<file path="src/rtl/hedios_serial_pkg.sv">
// hedios_serial_pkg
// Shared definitions for the HEDIOS serial link (TX and RX sides).
// A HEDIOS packet is five bytes on the wire: the command byte first, then
// the 32-bit data word, least significant byte first.
// Contents:
//   - packet geometry (length, field widths, byte positions)
//   - bit receiver state encoding
//   - clks_per_bit() helper to derive the bit period from clock and baud rate

package hedios_serial_pkg;

    localparam int PACKET_LEN   = 5;
    localparam int BYTE_WIDTH   = 8;
    localparam int CMD_WIDTH    = 8;
    localparam int DATA_WIDTH   = 32;

    // Byte positions within a packet, in wire order
    localparam int CMD_BYTE_IDX = 0;
    localparam int DATA_LSB_IDX = 1;

    typedef enum logic [1:0] {
        RX_IDLE  = 2'd0,
        RX_START = 2'd1,
        RX_DATA  = 2'd2,
        RX_STOP  = 2'd3
    } rx_state_e;

    // Integer division on purpose: the bit period is rounded down, and the
    // half-bit sample point tolerates the resulting small rate error.
    function automatic int clks_per_bit(input int clk_rate, input int baud_rate);
        return clk_rate / baud_rate;
    endfunction

endpackage

</file>
<file path="src/rtl/hedios_serial_rx_if.sv">
// hedios_serial_rx_if
// Groups the serial line input and the packet-level outputs of the HEDIOS
// receiver.
//   rx_line        serial input, idle high
//   packet_command command byte of the last complete packet
//   packet_data    data word of the last complete packet
//   packet_valid   one-cycle strobe, packet_* updated this cycle
//   frame_error    one-cycle strobe, stop bit sampled low
//   timeout_error  one-cycle strobe, partial packet dropped on an idle gap
//   busy           packet partially received or byte in flight
// Modports: master = the receiver, slave = the line driver / packet consumer.

interface hedios_serial_rx_if;
    import hedios_serial_pkg::*;

    logic                  rx_line;
    logic [CMD_WIDTH-1:0]  packet_command;
    logic [DATA_WIDTH-1:0] packet_data;
    logic                  packet_valid;
    logic                  frame_error;
    logic                  timeout_error;
    logic                  busy;

    modport master (
        input  rx_line,
        output packet_command,
        output packet_data,
        output packet_valid,
        output frame_error,
        output timeout_error,
        output busy
    );

    modport slave (
        output rx_line,
        input  packet_command,
        input  packet_data,
        input  packet_valid,
        input  frame_error,
        input  timeout_error,
        input  busy
    );

endinterface

</file>
<file path="src/rtl/hedios_serial_rx_serial_rx.sv">
// serial_rx
// 8N1 bit receiver: two-flop synchroniser followed by the IDLE/START/DATA/STOP
// state machine. Bits are sampled in the middle of each bit period.
// Ports:
//   clk, rst     system clock, synchronous active-high reset
//   rx_async     raw serial line, idle high
//   rx_byte      last assembled byte, valid while byte_valid is high
//   byte_valid   one-cycle strobe, byte received with a good stop bit
//   byte_error   one-cycle strobe, stop bit sampled low
//   active       a start bit has been confirmed and the byte is in flight

module serial_rx
    import hedios_serial_pkg::*;
#(
    parameter int CLKS_PER_BIT = 100
) (
    input  logic                  clk,
    input  logic                  rst,
    input  logic                  rx_async,
    output logic [BYTE_WIDTH-1:0] rx_byte,
    output logic                  byte_valid,
    output logic                  byte_error,
    output logic                  active
);

    localparam int HALF_BIT = CLKS_PER_BIT / 2;
    localparam int CNT_W    = $clog2(CLKS_PER_BIT);

    // The synchroniser resets low so that a line held low out of reset never
    // looks like an idle-high line; the receiver arms only on a real high.
    logic [1:0]            sync_q, sync_d;
    logic                  line;
    rx_state_e             state_q, state_d;
    logic [CNT_W-1:0]      cnt_q, cnt_d;
    logic [2:0]            bit_idx_q, bit_idx_d;
    logic [BYTE_WIDTH-1:0] shift_q, shift_d;
    logic                  armed_q, armed_d;
    logic                  byte_valid_q, byte_valid_d;
    logic                  byte_error_q, byte_error_d;

    assign line = sync_q[1];

    always_ff @(posedge clk) begin
        if (rst) begin
            sync_q       <= 2'b00;
            state_q      <= RX_IDLE;
            cnt_q        <= '0;
            bit_idx_q    <= '0;
            shift_q      <= '0;
            armed_q      <= 1'b0;
            byte_valid_q <= 1'b0;
            byte_error_q <= 1'b0;
        end else begin
            sync_q       <= sync_d;
            state_q      <= state_d;
            cnt_q        <= cnt_d;
            bit_idx_q    <= bit_idx_d;
            shift_q      <= shift_d;
            armed_q      <= armed_d;
            byte_valid_q <= byte_valid_d;
            byte_error_q <= byte_error_d;
        end
    end

    always_comb begin
        sync_d       = {sync_q[0], rx_async};
        state_d      = state_q;
        cnt_d        = cnt_q;
        bit_idx_d    = bit_idx_q;
        shift_d      = shift_q;
        armed_d      = armed_q | line;
        byte_valid_d = 1'b0;
        byte_error_d = 1'b0;

        unique case (state_q)
            RX_IDLE: begin
                cnt_d     = '0;
                bit_idx_d = '0;
                if (armed_q && !line) begin
                    state_d = RX_START;
                end
            end

            // A start bit that is gone by mid-bit was a glitch; drop it quietly.
            RX_START: begin
                if (cnt_q == CNT_W'(HALF_BIT - 1)) begin
                    cnt_d   = '0;
                    state_d = line ? RX_IDLE : RX_DATA;
                end else begin
                    cnt_d = cnt_q + 1'b1;
                end
            end

            RX_DATA: begin
                if (cnt_q == CNT_W'(CLKS_PER_BIT - 1)) begin
                    cnt_d     = '0;
                    shift_d   = {line, shift_q[BYTE_WIDTH-1:1]};
                    bit_idx_d = bit_idx_q + 1'b1;
                    if (bit_idx_q == 3'd7) begin
                        state_d = RX_STOP;
                    end
                end else begin
                    cnt_d = cnt_q + 1'b1;
                end
            end

            // Leave at mid stop bit so a back-to-back start edge is never missed.
            RX_STOP: begin
                if (cnt_q == CNT_W'(CLKS_PER_BIT - 1)) begin
                    cnt_d   = '0;
                    state_d = RX_IDLE;
                    if (line) begin
                        byte_valid_d = 1'b1;
                    end else begin
                        byte_error_d = 1'b1;
                    end
                end else begin
                    cnt_d = cnt_q + 1'b1;
                end
            end

            default: state_d = RX_IDLE;
        endcase
    end

    // shift_q is untouched until the next byte's first data sample, so it is
    // stable while the registered byte_valid strobe is high.
    assign rx_byte    = shift_q;
    assign byte_valid = byte_valid_q;
    assign byte_error = byte_error_q;
    assign active     = (state_q == RX_DATA) || (state_q == RX_STOP);

endmodule

</file>
<file path="src/rtl/hedios_serial_rx.sv">
// hedios_serial_rx
// HEDIOS packet receiver: bit receiver plus packet assembler. Collects five
// bytes (command, then data LSB first) and presents each complete packet
// with a one-cycle packet_valid strobe. A bad stop bit or an idle gap longer
// than TIMEOUT_BITS bit periods inside a packet discards the partial packet.
// Parameters:
//   CLK_RATE      clk frequency in Hz
//   BAUD_RATE     line bit rate; CLK_RATE/BAUD_RATE must be at least 8
//   TIMEOUT_BITS  maximum idle gap between bytes of one packet, in bit periods
// Ports:
//   clk, rst      system clock, synchronous active-high reset
//   bus           hedios_serial_rx_if.master (rx_line in, packet/strobe outputs)

module hedios_serial_rx
    import hedios_serial_pkg::*;
#(
    parameter int CLK_RATE     = 100_000_000,
    parameter int BAUD_RATE    = 1_000_000,
    parameter int TIMEOUT_BITS = 20
) (
    input  logic               clk,
    input  logic               rst,
    hedios_serial_rx_if.master bus
);

    localparam int CLKS_PER_BIT = clks_per_bit(CLK_RATE, BAUD_RATE);
    localparam int TIMEOUT_CLKS = TIMEOUT_BITS * CLKS_PER_BIT;
    localparam int TO_W         = $clog2(TIMEOUT_CLKS + 1);
    localparam int IDX_W        = $clog2(PACKET_LEN);
    localparam int PKT_W        = PACKET_LEN * BYTE_WIDTH;

    logic [BYTE_WIDTH-1:0] rx_byte;
    logic                  byte_valid;
    logic                  byte_error;
    logic                  rx_active;

    serial_rx #(
        .CLKS_PER_BIT(CLKS_PER_BIT)
    ) u_serial_rx (
        .clk       (clk),
        .rst       (rst),
        .rx_async  (bus.rx_line),
        .rx_byte   (rx_byte),
        .byte_valid(byte_valid),
        .byte_error(byte_error),
        .active    (rx_active)
    );

    logic [IDX_W-1:0]      idx_q, idx_d;
    logic [PKT_W-1:0]      asm_q, asm_d;
    logic [TO_W-1:0]       to_cnt_q, to_cnt_d;
    logic [CMD_WIDTH-1:0]  cmd_q, cmd_d;
    logic [DATA_WIDTH-1:0] data_q, data_d;
    logic                  packet_valid_q, packet_valid_d;
    logic                  frame_error_q, frame_error_d;
    logic                  timeout_error_q, timeout_error_d;

    always_ff @(posedge clk) begin
        if (rst) begin
            idx_q           <= '0;
            asm_q           <= '0;
            to_cnt_q        <= '0;
            cmd_q           <= '0;
            data_q          <= '0;
            packet_valid_q  <= 1'b0;
            frame_error_q   <= 1'b0;
            timeout_error_q <= 1'b0;
        end else begin
            idx_q           <= idx_d;
            asm_q           <= asm_d;
            to_cnt_q        <= to_cnt_d;
            cmd_q           <= cmd_d;
            data_q          <= data_d;
            packet_valid_q  <= packet_valid_d;
            frame_error_q   <= frame_error_d;
            timeout_error_q <= timeout_error_d;
        end
    end

    // The if/else chain gives byte_valid priority over byte_error and over
    // timeout expiry, which keeps the three strobes mutually exclusive.
    // to_cnt counts clocks since the last byte_valid, including that cycle,
    // so the error strobe lands exactly TIMEOUT_CLKS after it.
    always_comb begin
        idx_d           = idx_q;
        asm_d           = asm_q;
        to_cnt_d        = to_cnt_q;
        cmd_d           = cmd_q;
        data_d          = data_q;
        packet_valid_d  = 1'b0;
        frame_error_d   = 1'b0;
        timeout_error_d = 1'b0;

        if (byte_valid) begin
            asm_d[{idx_q, 3'b000} +: BYTE_WIDTH] = rx_byte;
            to_cnt_d = TO_W'(1);
            if (idx_q == IDX_W'(PACKET_LEN - 1)) begin
                cmd_d          = asm_d[CMD_BYTE_IDX*BYTE_WIDTH +: CMD_WIDTH];
                data_d         = asm_d[DATA_LSB_IDX*BYTE_WIDTH +: DATA_WIDTH];
                packet_valid_d = 1'b1;
                idx_d          = '0;
            end else begin
                idx_d = idx_q + 1'b1;
            end
        end else if (byte_error) begin
            frame_error_d = 1'b1;
            idx_d         = '0;
            to_cnt_d      = '0;
        end else if (idx_q != '0 && !rx_active) begin
            if (to_cnt_q == TO_W'(TIMEOUT_CLKS - 1)) begin
                timeout_error_d = 1'b1;
                idx_d           = '0;
                to_cnt_d        = '0;
            end else begin
                to_cnt_d = to_cnt_q + 1'b1;
            end
        end else if (idx_q == '0) begin
            to_cnt_d = '0;
        end
    end

    assign bus.packet_command = cmd_q;
    assign bus.packet_data    = data_q;
    assign bus.packet_valid   = packet_valid_q;
    assign bus.frame_error    = frame_error_q;
    assign bus.timeout_error  = timeout_error_q;
    assign bus.busy           = (idx_q != '0) || rx_active;

endmodule

</file>
<file path="src/flat_wrapper.sv">
// flat-port wrapper written by rule: the top's interface ports become plain ports
module hedios_serial_rx_flat import hedios_serial_pkg::*;
#(
    parameter int CLK_RATE     = 100_000_000,
    parameter int BAUD_RATE    = 1_000_000,
    parameter int TIMEOUT_BITS = 20
)
  (clk, rst, bus_rx_line, bus_packet_command, bus_packet_data, bus_packet_valid, bus_frame_error, bus_timeout_error, bus_busy);
  hedios_serial_rx_if bus_i ();
  input  logic clk;
  input  logic rst;
  input wire logic [$bits(bus_i.rx_line)-1:0] bus_rx_line;
  output wire logic [$bits(bus_i.packet_command)-1:0] bus_packet_command;
  output wire logic [$bits(bus_i.packet_data)-1:0] bus_packet_data;
  output wire logic [$bits(bus_i.packet_valid)-1:0] bus_packet_valid;
  output wire logic [$bits(bus_i.frame_error)-1:0] bus_frame_error;
  output wire logic [$bits(bus_i.timeout_error)-1:0] bus_timeout_error;
  output wire logic [$bits(bus_i.busy)-1:0] bus_busy;
  assign bus_i.rx_line = bus_rx_line;
  assign bus_packet_command = bus_i.packet_command;
  assign bus_packet_data = bus_i.packet_data;
  assign bus_packet_valid = bus_i.packet_valid;
  assign bus_frame_error = bus_i.frame_error;
  assign bus_timeout_error = bus_i.timeout_error;
  assign bus_busy = bus_i.busy;
  hedios_serial_rx #(.CLK_RATE(CLK_RATE), .BAUD_RATE(BAUD_RATE), .TIMEOUT_BITS(TIMEOUT_BITS)) u_core (.clk(clk), .rst(rst), .bus(bus_i));
endmodule
</file>
<file path="config.mk">
export PLATFORM = ihp-sg13g2
export DESIGN_NAME = hedios_serial_rx_flat
export DESIGN_NICKNAME = d
export VERILOG_FILES = /design/src/rtl/hedios_serial_pkg.sv /design/src/rtl/hedios_serial_rx_if.sv /design/src/rtl/hedios_serial_rx_serial_rx.sv /design/src/rtl/hedios_serial_rx.sv /design/src/flat_wrapper.sv
export SDC_FILE = /design/constraint.sdc
export NUM_CORES = 1
export LEC_CHECK = 0
export ABC_CLOCK_PERIOD_IN_PS = 1200
export BUFFER_PORTS_ARGS = -buffer_cell sg13g2_buf_2
export CAP_MARGIN = 20
export CORE_ASPECT_RATIO = 0.75
export CORE_MARGIN = 24
export CORE_UTILIZATION = 58
export DETAILED_ROUTE_END_ITERATION = 7
export PLACE_DENSITY = 0.86
export SLEW_MARGIN = 20
export SYNTH_ARGS = -nofsm -noshare
export SYNTH_HDL_FRONTEND = slang
export SYNTH_HIERARCHICAL = 1
export SYNTH_SLANG_ARGS = --single-unit
</file>
<file path="constraint.sdc">
create_clock -name clk -period 1.2 [get_ports clk]
set_input_delay 0.24 -clock clk [delete_from_list [all_inputs] [get_ports clk]]
set_output_delay 0.24 -clock clk [all_outputs]
set_load 0.005 [all_outputs]
</file>
# [Word level (Yosys, flattened, before mapping)]
# Cells that the tools add are included.
[op_classes] n_eq_ne=13 shift=2 muxes=28 n_bitwise=5 addsub=5 n_reduce_logical=25
[ops] operator="bitwise mux 40 bit" n=1
[ops] operator="variable shift 8 x 8 -> 40 bit, first input constant" n=1
[ops] operator="variable part select 8 x 8 -> 40 bit" n=1
[ops] operator="2-to-1 mux 11 bit" n=3
[ops] operator="case mux 7 bit (3 select lines)" n=1
[ops] operator="2-to-1 mux 3 bit" n=6
[ops] operator="2-to-1 mux 7 bit" n=2
[ops] operator="2-to-1 mux 2 bit" n=6
[ops] operator="adder 11 x 1 -> 11 bit, second input constant" n=1
[ops] operator="== test 11 bit, second input constant" n=1
[ops] operator="!= test 2 bit, second input constant" n=5
[ops] operator="nonzero test 3 bit" n=3
[ops] operator="negator 6 -> 8 bit" n=1
[ops] operator="case mux 2 bit (4 select lines)" n=1
[ops] operator="AND reduction 2 bit" n=4
[ops] operator="adder 7 x 1 -> 7 bit, second input constant" n=1
[ops] operator="== test 7 x 6 -> 1 bit, second input constant" n=1
[ops] operator="== test 7 bit, second input constant" n=1
[ops] operator="2-to-1 mux 1 bit" n=7
[ops] operator="adder 3 x 1 -> 3 bit, second input constant" n=2
[ops] operator="== test 3 bit, second input constant" n=2
[ops] operator="case mux 3 bit (2 select lines)" n=1
[ops] operator="OR reduction 2 bit" n=3
[ops] operator="OR reduction 3 bit" n=2
[ops] operator="other kinds (13)" n=21
[word_totals] word_cells=95 reg_bits=122 in_bits=3

# [Depth between registers and ports, before layout]
# Gate-level depths: netlist of run 1.
[logic_depth] ltp_word=7 mapped_depth=7 mapped_depth_nobuf=4

# [Cells and area by module]
# The synthesis of run 1 kept the hierarchy.
[modules_own_cells] module="hedios_serial_rx" n_inst=1 seq_area_each_um2=4360.0 area_per_inst_um2=7330.1 cells_each=430
[modules_own_cells] module="serial_rx" n_inst=1 seq_area_each_um2=1224.7 area_per_inst_um2=2266.1 cells_each=119

# [Least setup slack after synthesis of run 1]
# No wires, ideal clock.
[synth_timing] path_type="flip-flop to flip-flop" start="register u_core.u_serial_rx.cnt_q[0]" end="register u_core.u_serial_rx.shift_q[1] (netlist: u_core/u_serial_rx/rx_byte[1])" setup_ns=0.118 required_ns=1.082 path_stages_with_launch=7 arrival_time_ns=0.904 synth_period_minus_slack_ns=1.022 setup_slack_ns=0.178 n_path_buf=2 cell_sequence="dfrbpq_1 > and2_2 > buf_8 > and4_1 > buf_8 > nand2_2 > mux2_1"
[synth_via] elab_chain_cells=2
[synth_rtl] element="start: declaration" line="hedios_serial_rx_serial_rx.sv:34" text="logic [CNT_W-1:0] cnt_q, cnt_d;"
[synth_rtl] element="start signal: assignment" line="hedios_serial_rx_serial_rx.sv:56" text="cnt_q <= cnt_d;"
[synth_rtl] element="== test 7 bit" line="hedios_serial_rx_serial_rx.sv:95" text="if (cnt_q == CNT_W'(CLKS_PER_BIT - 1)) begin"
[synth_rtl] element="AND reduction 2 bit (no line)"
[synth_rtl] element="end signal: assignment" line="hedios_serial_rx_serial_rx.sv:58" text="shift_q <= shift_d;"
[synth_rtl] element="end: declaration" line="hedios_serial_rx_serial_rx.sv:36" text="logic [BYTE_WIDTH-1:0] shift_q, shift_d;"
# No other way between the ends.
# A chain may end at the register's enable or synchronous reset.

# [Final worst setup path of run 1]
[layout_timing] start="register u_core.idx_q[0]" end="output bus_busy"
[layout_via] elab_chain_cells=2
[layout_rtl] element="start: declaration" line="hedios_serial_rx.sv:49" text="logic [IDX_W-1:0] idx_q, idx_d;"
[layout_rtl] element="start signal: assignment" line="hedios_serial_rx.sv:69" text="idx_q <= idx_d;"
[layout_rtl] element="nonzero test 3 bit" line="hedios_serial_rx.sv:127" text="assign bus.busy = (idx_q != '0) || rx_active;"
[layout_rtl] element="logical OR 1 bit" line="hedios_serial_rx.sv:127"
[layout_rtl] element="end: declaration" line="flat_wrapper.sv:18" text="output wire logic [$bits(bus_i.busy)-1:0] bus_busy;"
# No other way between the ends.

==> flow_metrics.py, run 1 <==
metrics = {
    "logic_synthesis": {
        "post-synth-top-area-cell": "sg13g2_dfrbpq_1",
        "yosys-top-cells-area": "sg13g2_dfrbpq_1 (58%), sg13g2_nand2_1 (11%), sg13g2_a21oi_1 (8.1%)",
        "synth-seq-area-share_pct": 58.2,
        "synth_cell_types": 38,
        "ys_dominant_reg_cell": "sg13g2_dfrbpq_1",
        "netlist_instances": 549,
        "avgSynthCellArea_um2": 17.5,
        "synth_top_area_share_pct": 58.2,
        "ys_seq_elements": 114,
        "synth.top_cells.by_count": "sg13g2_nand2_1 (147), sg13g2_dfrbpq_1 (114), sg13g2_a21oi_1 (86), sg13g2_nor2b_1 (22), sg13g2_buf_1 (20)",
        "synth_most_common_cell": "sg13g2_nand2_1",
        "mappedNetlistArea_um2": 9600,
        "yosysWarnings": 5,
    },
    "timing": {
        "timing.hold.ws_ns": 0.0329,
        "fanout_violations": 1,
        "fin_tns_setup_ns": 0,
        "clock_skew_ns": 0.00682,
        "relSlewSlack_pct": 89.6,
        "rsz_0062_raised_after_global_routing": "no",
        "post-route-period-util_pct": 94.1,
        "hold_viol_final": 0,
        "timing.final.max_slew_violations": 0,
        "final_period_minus_worst_setup_slack_ns": 1.13,
        "final-setup-viol-count": 0,
        "timing_worst_slew_pin_value_ns": 0.261,
        "max_freq_ghz": 0.886,
    },
    "cts": {
        "cts_tree": "done",
        "cts_hold_buffers": 0,
        "tritoncts_sinks": 114,
        "cts_inserted_buffers": 49,
        "htreeDepth": 5,
        "worstSkewPairLatency_ns": 0.37,
        "clk_transition_reported_paths_ns": 0.02,
        "clock_path_buffers": 3,
        "clock-root-buffer": "sg13g2_buf_8",
    },
    "route": {
        "metal2_length_mm": 9.60,
        "drc": 0,
        "post_drt_via_cell_ratio": 5.63,
        "final_antenna_net_count": 0,
        "wl_metal3_mm": 7.59,
        "num_vias": 4429,
        "metal4_length_mm": 1.05,
        "dr.max_layer_used": "Metal5",
        "drt_pass_1_iters": 5,
        "wl_per_cell_um": 23.2,
        "wirelength_mm": 18.3,
        "drt_iter0_markers": 378,
    },
    "floorplanning": {
        "die_height_um": 159,
        "cell_rows": 28,
        "die_w_um": 197,
        "io-pin-count": 47,
        "taps_inserted": 0,
        "start_util_pct": 61.1,
        "die_area_um2": 31300,
        "total_core_area_um2": 15700,
    },
    "run_status": {
        "violations": "fanout limit",
        "run_status": "finished with violations",
    },
    "cells_and_area": {
        "area_delta_synth_final_pct": 29.3,
        "ratio_of_cells_with_drive_above_1_in_the_final_layout_pct": 14.7,
        "final_cell_area_um2": 12400,
        "diodes": 0,
        "fillerInstances": 590,
        "final_core_utilization_pct": 79.0,
        "nets": 778,
    },
    "power": {
        "power-per-cell-area_nw_per_um2": 872,
        "share_comb_of_total_power_pct": 1.0,
        "pwr-share-clk_pct": 51.2,
        "internal_power_mw": 9.16,
        "cell_leakage_power_nw": 300,
        "seqPwrFrac_pct": 47.8,
        "power_switching_mw": 1.66,
        "power.ir.vdd_worst_mv": 10.5,
        "switch_share_pct": 15.3,
    },
    "critical_path": {
        "cp.required_ns": 0.96,
        "cp-end-kind": "output pin",
        "worst_r2r_setup_slack_ns": 0.08,
        "critical_path.startpoint_type": "flip-flop",
        "crit_fanout": 5,
        "worst_setup_path_endpoint": "bus_busy",
        "rr_worst_depth": 5,
        "worstPathArrival_ns": 0.89,
        "critical_path.startpoint": "u_core/idx_q[0]",
        "worst_r2r_startpoint": "u_core/idx_q[0]",
        "timing_worst_setup_path_type": "flip-flop to output pin",
        "timing.rr.end": "u_core/to_cnt_q[10]",
    },
    "placed_design": {
        "finalWeightedCongestion": 0.522,
        "post_dp_cell_area_um2": 10800,
        "detailed_place_hpwl_mm": 12.5,
        "placement.io_buffers": 46,
    },
    "grt": {
        "grt_max_degree": 17,
        "first_global_vias": 4486,
        "globalRouteOverflowTotal": 0,
        "antenna_found_initial": 0,
        "grtUsageTotal_pct": 8.00,
        "wire_length_of_the_first_global_routing_pass_mm": 29.3,
    },
    "run": {
        "drv.max_cap_violation_count": 0,
    },
    "hold_path": {
        "hp-class": "primary input to flip-flop",
    },
}
kinds of logic after synthesis:
family | after synthesis | share of synthesized area, %
multiplexers | 11 | 2.10
flip-flops | 114 | 58.2
AO/OA/AOI/OAI | 101 | 9.91
XOR/XNOR | 10 | 1.51
buffers and inverters | 47 | 5.14
other | 2 | 0.151
AND/OR/NAND/NOR | 264 | 23.0
metrics by stage:
step	setup WS [ns]	instances	power, mW
CTS	0.000908	782	10.8
detailed placement	0.0579	718	5.30
global route	0.00686	787	11.1
finish	0.0713	787	10.8
global placement	0.129	718	5.30
floorplan	0.178	661	5.29
state kept, by name (all words and copies together) (netlist names):
signal and flops:
u_core/bus.packet_valid 1, u_core/bus.packet_command 8, u_core/bus.frame_error 1, u_core/u_serial_rx/cnt_q 7, u_core/asm_q 32, u_core/u_serial_rx/byte_valid 1, u_core/bus.timeout_error 1, u_core/u_serial_rx/sync_q 2
u_core/u_serial_rx/byte_error 1, u_core/u_serial_rx/rx_byte 8, u_core/u_serial_rx/state_q 2, u_core/to_cnt_q 11, u_core/idx_q 3, u_core/bus.packet_data 32, u_core/u_serial_rx/armed_q 1, u_core/u_serial_rx/bit_idx_q 3
power groups by stage:
| stage | Sequential [mW] | Combinational (mW) | Clock (mW) |
|---|---|---|---|
| floorplan | 5.20 | 0.0834 | 0 |
| global placement | 5.20 | 0.0956 | 0 |
| detailed placement | 5.20 | 0.0986 | 0 |
| CTS | 5.17 | 0.0997 | 5.57 |
| global route | 5.16 | 0.126 | 5.82 |
| finish | 5.17 | 0.110 | 5.54 |
layer usage:
layer / up-vias / track usage [%]
Metal1: 2269 / -
Metal2: 1998 / 21.0
Metal3: 158 / 11.9
Metal4: 4 / 0.181
Metal5: - / 0
cell type report:
class | count | area [um2] | share of cell area, %
flip-flops and latches | 114 | 5590 | 45.1
multi-input cells | 386 | 3520 | 28.3
clock buffers | 49 | 1500 | 12.1
repair buffers | 102 | 849 | 6.84
tie cells | 114 | 827 | 6.67
clock inverters | 14 | 76.2 | 0.614
inverters | 8 | 43.5 | 0.351
how the worst min path moves through the flow:
stage	from	endpoint	slack, ns	cells past startpoint
2_1_floorplan	u_core/u_serial_rx/sync_q[0]	u_core/u_serial_rx/sync_q[1]	0.24	1
3_3_place_gp	u_core/u_serial_rx/sync_q[0]	u_core/u_serial_rx/sync_q[1]	0.25	1
3_5_place_dp	u_core/u_serial_rx/sync_q[0]	u_core/u_serial_rx/sync_q[1]	0.25	1
4_1_cts	bus_rx_line	u_core/u_serial_rx/sync_q[0]	0.01	2
5_1_grt	bus_rx_line	u_core/u_serial_rx/sync_q[0]	0.003	2
6_report	bus_rx_line	u_core/u_serial_rx/sync_q[0]	0.03	2
timing repair:
item / 4_1_cts / 5_1_grt
pin swaps: 1 / 2
setup endpoints to repair: 3 / 14
setup buffers: 1 / 6
hold endpoints to repair: 0 / 0
resized for setup: 6 / 2
critical path: stages, from the launching register on:
cell and delay [ns]:
sg13g2_dfrbpq_2 0.21, sg13g2_nor3_2 0.14, sg13g2_nand2b_1 0.09, sg13g2_buf_2 0.09
cells in the final DEF, fill, tap and decap left out, drive strengths merged:
cell type / synthesis / final
inv: 8 / 22
nor4: 5 / 5
or2: 1 / 1
buf: 39 / 151
xor2: 8 / 8
and2: 13 / 13
nand2b: 10 / 10
a221oi: 1 / 1
a21oi: 86 / 86
nand2: 149 / 149
xnor2: 2 / 2
nand3b: 2 / 2
or3: 3 / 3
a22oi: 4 / 4
nor2b: 23 / 23
nand3: 11 / 11
and4: 3 / 3
a21o: 6 / 6
nor2: 19 / 19
nor3: 11 / 11
or4: 1 / 1
tiehi: 2 / 114
and3: 4 / 4
mux2: 11 / 11
dfrbpq: 114 / 114
nand4: 9 / 9
o21ai: 4 / 4
Note: power is estimated with default switching activity, not from simulation.
==> inputs of run 2 (changes only) <==
==> constraint.sdc (replaced) <==
create_clock -name clk -period 1.2 [get_ports clk]
set_input_delay 0.18 -clock clk [delete_from_list [all_inputs] [get_ports clk]]
set_output_delay 0.18 -clock clk [all_outputs]
set_load 0.005 [all_outputs]
==> flow_metrics.py, run 2 (same netlist as run 1, synthesis figures left out) <==
metrics = {
    "critical_path": {
        "crit_fanout": 8,
        "cp-end-kind": "flip-flop",
        "critical-path-slowest-cell": "sg13g2_dfrbpq_1",
        "slowest_delay_ns": 0.23,
        "crit_chain": "buf_2 > and3_1 > buf_8 > buf_1 > nand2_1 > a21oi_1",
        "worst-path-buf-inv": 3,
        "cp.required_ns": 1.43,
        "critical_path.startpoint_type": "flip-flop",
        "family_with_the_most_delay_on_the_worst_path": "buffers and inverters",
        "worstPathArrival_ns": 1.36,
        "worst_r2r_setup_slack_ns": 0.07,
        "timing_worst_setup_path_type": "flip-flop to flip-flop",
    },
    "route": {
        "drt_iter0_markers": 253,
        "post_drt_via_cell_ratio": 5.59,
        "num_vias": 4395,
        "drt_pass_1_iters": 4,
        "wl_per_cell_um": 23.0,
        "wirelength_mm": 18.1,
        "final_antenna_net_count": 0,
        "drc": 0,
    },
    "placed_design": {
        "post_dp_cell_area_um2": 10800,
        "detailed_place_hpwl_mm": 12.6,
        "preCtsSetupSlack_ns": 0.0609,
        "finalWeightedCongestion": 0.521,
        "placedCellCount": 720,
        "placement.io_buffers": 46,
    },
    "cells_and_area": {
        "nets": 777,
        "most_frequent_standard_cell_in_the_layout_excluding_fill_and_tap_cells": "sg13g2_nand2_1",
        "layout_common_cells": "sg13g2_nand2_1 (146), sg13g2_tiehi (114), sg13g2_dfrbpq_1 (112)",
        "diodes": 0,
        "final_cell_area_um2": 12500,
        "area_delta_synth_final_pct": 29.9,
        "fin_cells": 786,
        "fillerInstances": 619,
        "ratio_of_cells_with_drive_above_1_in_the_final_layout_pct": 15.5,
    },
    "run_status": {
        "violations": "fanout limit",
        "run_status": "finished with violations",
    },
    "timing": {
        "max_freq_ghz": 0.884,
        "final_period_minus_worst_setup_slack_ns": 1.13,
        "fanout_violations": 1,
        "final-setup-viol-count": 0,
        "timing.final.max_slew_violations": 0,
        "relSlewSlack_pct": 86.9,
        "post-route-period-util_pct": 94.3,
        "hold_viol_final": 0,
        "clock_skew_ns": 0.00589,
        "timing.final.ws_setup_ns": 0.0683,
        "timing.hold.ws_ns": 0.148,
        "timing_worst_slew_pin_value_ns": 0.329,
    },
    "cts": {
        "clock-root-buffer": "sg13g2_buf_8",
        "worstSkewPairLatency_ns": 0.37,
        "clock_path_buffers": 3,
        "htreeDepth": 5,
        "tritoncts_sinks": 114,
        "cts_inserted_buffers": 49,
        "cts_tree": "done",
        "clk_transition_reported_paths_ns": 0.02,
    },
    "floorplanning": {
        "die_area_um2": 31300,
        "start_util_pct": 61.1,
        "die_w_um": 197,
        "total_core_area_um2": 15700,
        "taps_inserted": 0,
        "cell_rows": 28,
        "die_height_um": 159,
        "io-pin-count": 47,
    },
    "grt": {
        "grtUsageTotal_pct": 8.02,
        "grt_max_degree": 17,
        "wire_length_of_the_first_global_routing_pass_mm": 29.6,
        "antenna_found_initial": 0,
        "globalRouteOverflowTotal": 0,
        "first_global_vias": 4426,
    },
    "power": {
        "power-per-cell-area_nw_per_um2": 864,
        "cell_leakage_power_nw": 291,
        "total_design_power_mw": 10.8,
        "power.ir.vdd_worst_mv": 14.8,
    },
    "run": {
        "drv.max_cap_violation_count": 0,
    },
    "hold_path": {
        "hp-class": "primary input to flip-flop",
    },
}
-- run 2: per-stage QoR --
step | setup TNS (ns) | util (%)
detailed placement | 0 | 68.9
floorplan | 0 | -
global placement | 0 | 68.9
CTS | 0 | 79.1
finish | 0 | 79.4
global route | -0.00291 | 79.4
-- run 2: final timing paths --
kind | startpoint | endpoint | cells after the start
worst min-delay path | rst | u_core/to_cnt_q[0] | 3
worst max-delay path | u_core/u_serial_rx/byte_valid | u_core/bus.packet_command[3] | 6
worst max register to register | u_core/u_serial_rx/byte_valid | u_core/bus.packet_command[3] | 6
worst min register to register | u_core/u_serial_rx/sync_q[0] | u_core/u_serial_rx/sync_q[1] | 1
-- run 2: timing repair --
action | CTS | global route
endpoints found under the hold margin | 1 | 0
setup buffers | 0 | 2
pin swaps | 1 | 2
resized for setup | 2 | 7
endpoints found under the setup margin | 1 | 21
hold buffers | 1 | 0
-- run 2: metal layers --
metal,vias to the layer above,global-route usage [%],part of all wire [%],routed length (um)
Metal4,0,0,3.7,665
Metal1,2269,-,-,-
Metal5,-,0,0,0
Metal2,1965,21.5,56,10100
Metal3,161,11.7,41,7390
-- run 2: report_power, final --
group          total, mW  internal (mW)  switching (mW)
clock               5.48           3.98            1.51
sequential          5.17           5.16         0.00452
combinational      0.123         0.0298          0.0930
-- run 2: worst reg2reg max path, stage by stage, from the launching register on --
cell	delay [ns]
sg13g2_dfrbpq_1	0.23
sg13g2_buf_2	0.13
sg13g2_and3_1	0.16
sg13g2_buf_8	0.10
sg13g2_buf_1	0.17
sg13g2_nand2_1	0.12
sg13g2_a21oi_1	0.09
-- run 2: layout make-up --
class | instances | area, um2 | area share [%]
clock buffer | 49 | 1500 | 12.1
clock inverter | 14 | 76.2 | 0.611
inverter | 8 | 43.5 | 0.349
multi-input combinational | 386 | 3520 | 28.2
sequential | 114 | 5590 | 44.8
tie | 114 | 827 | 6.63
timing repair buffer | 101 | 909 | 7.29
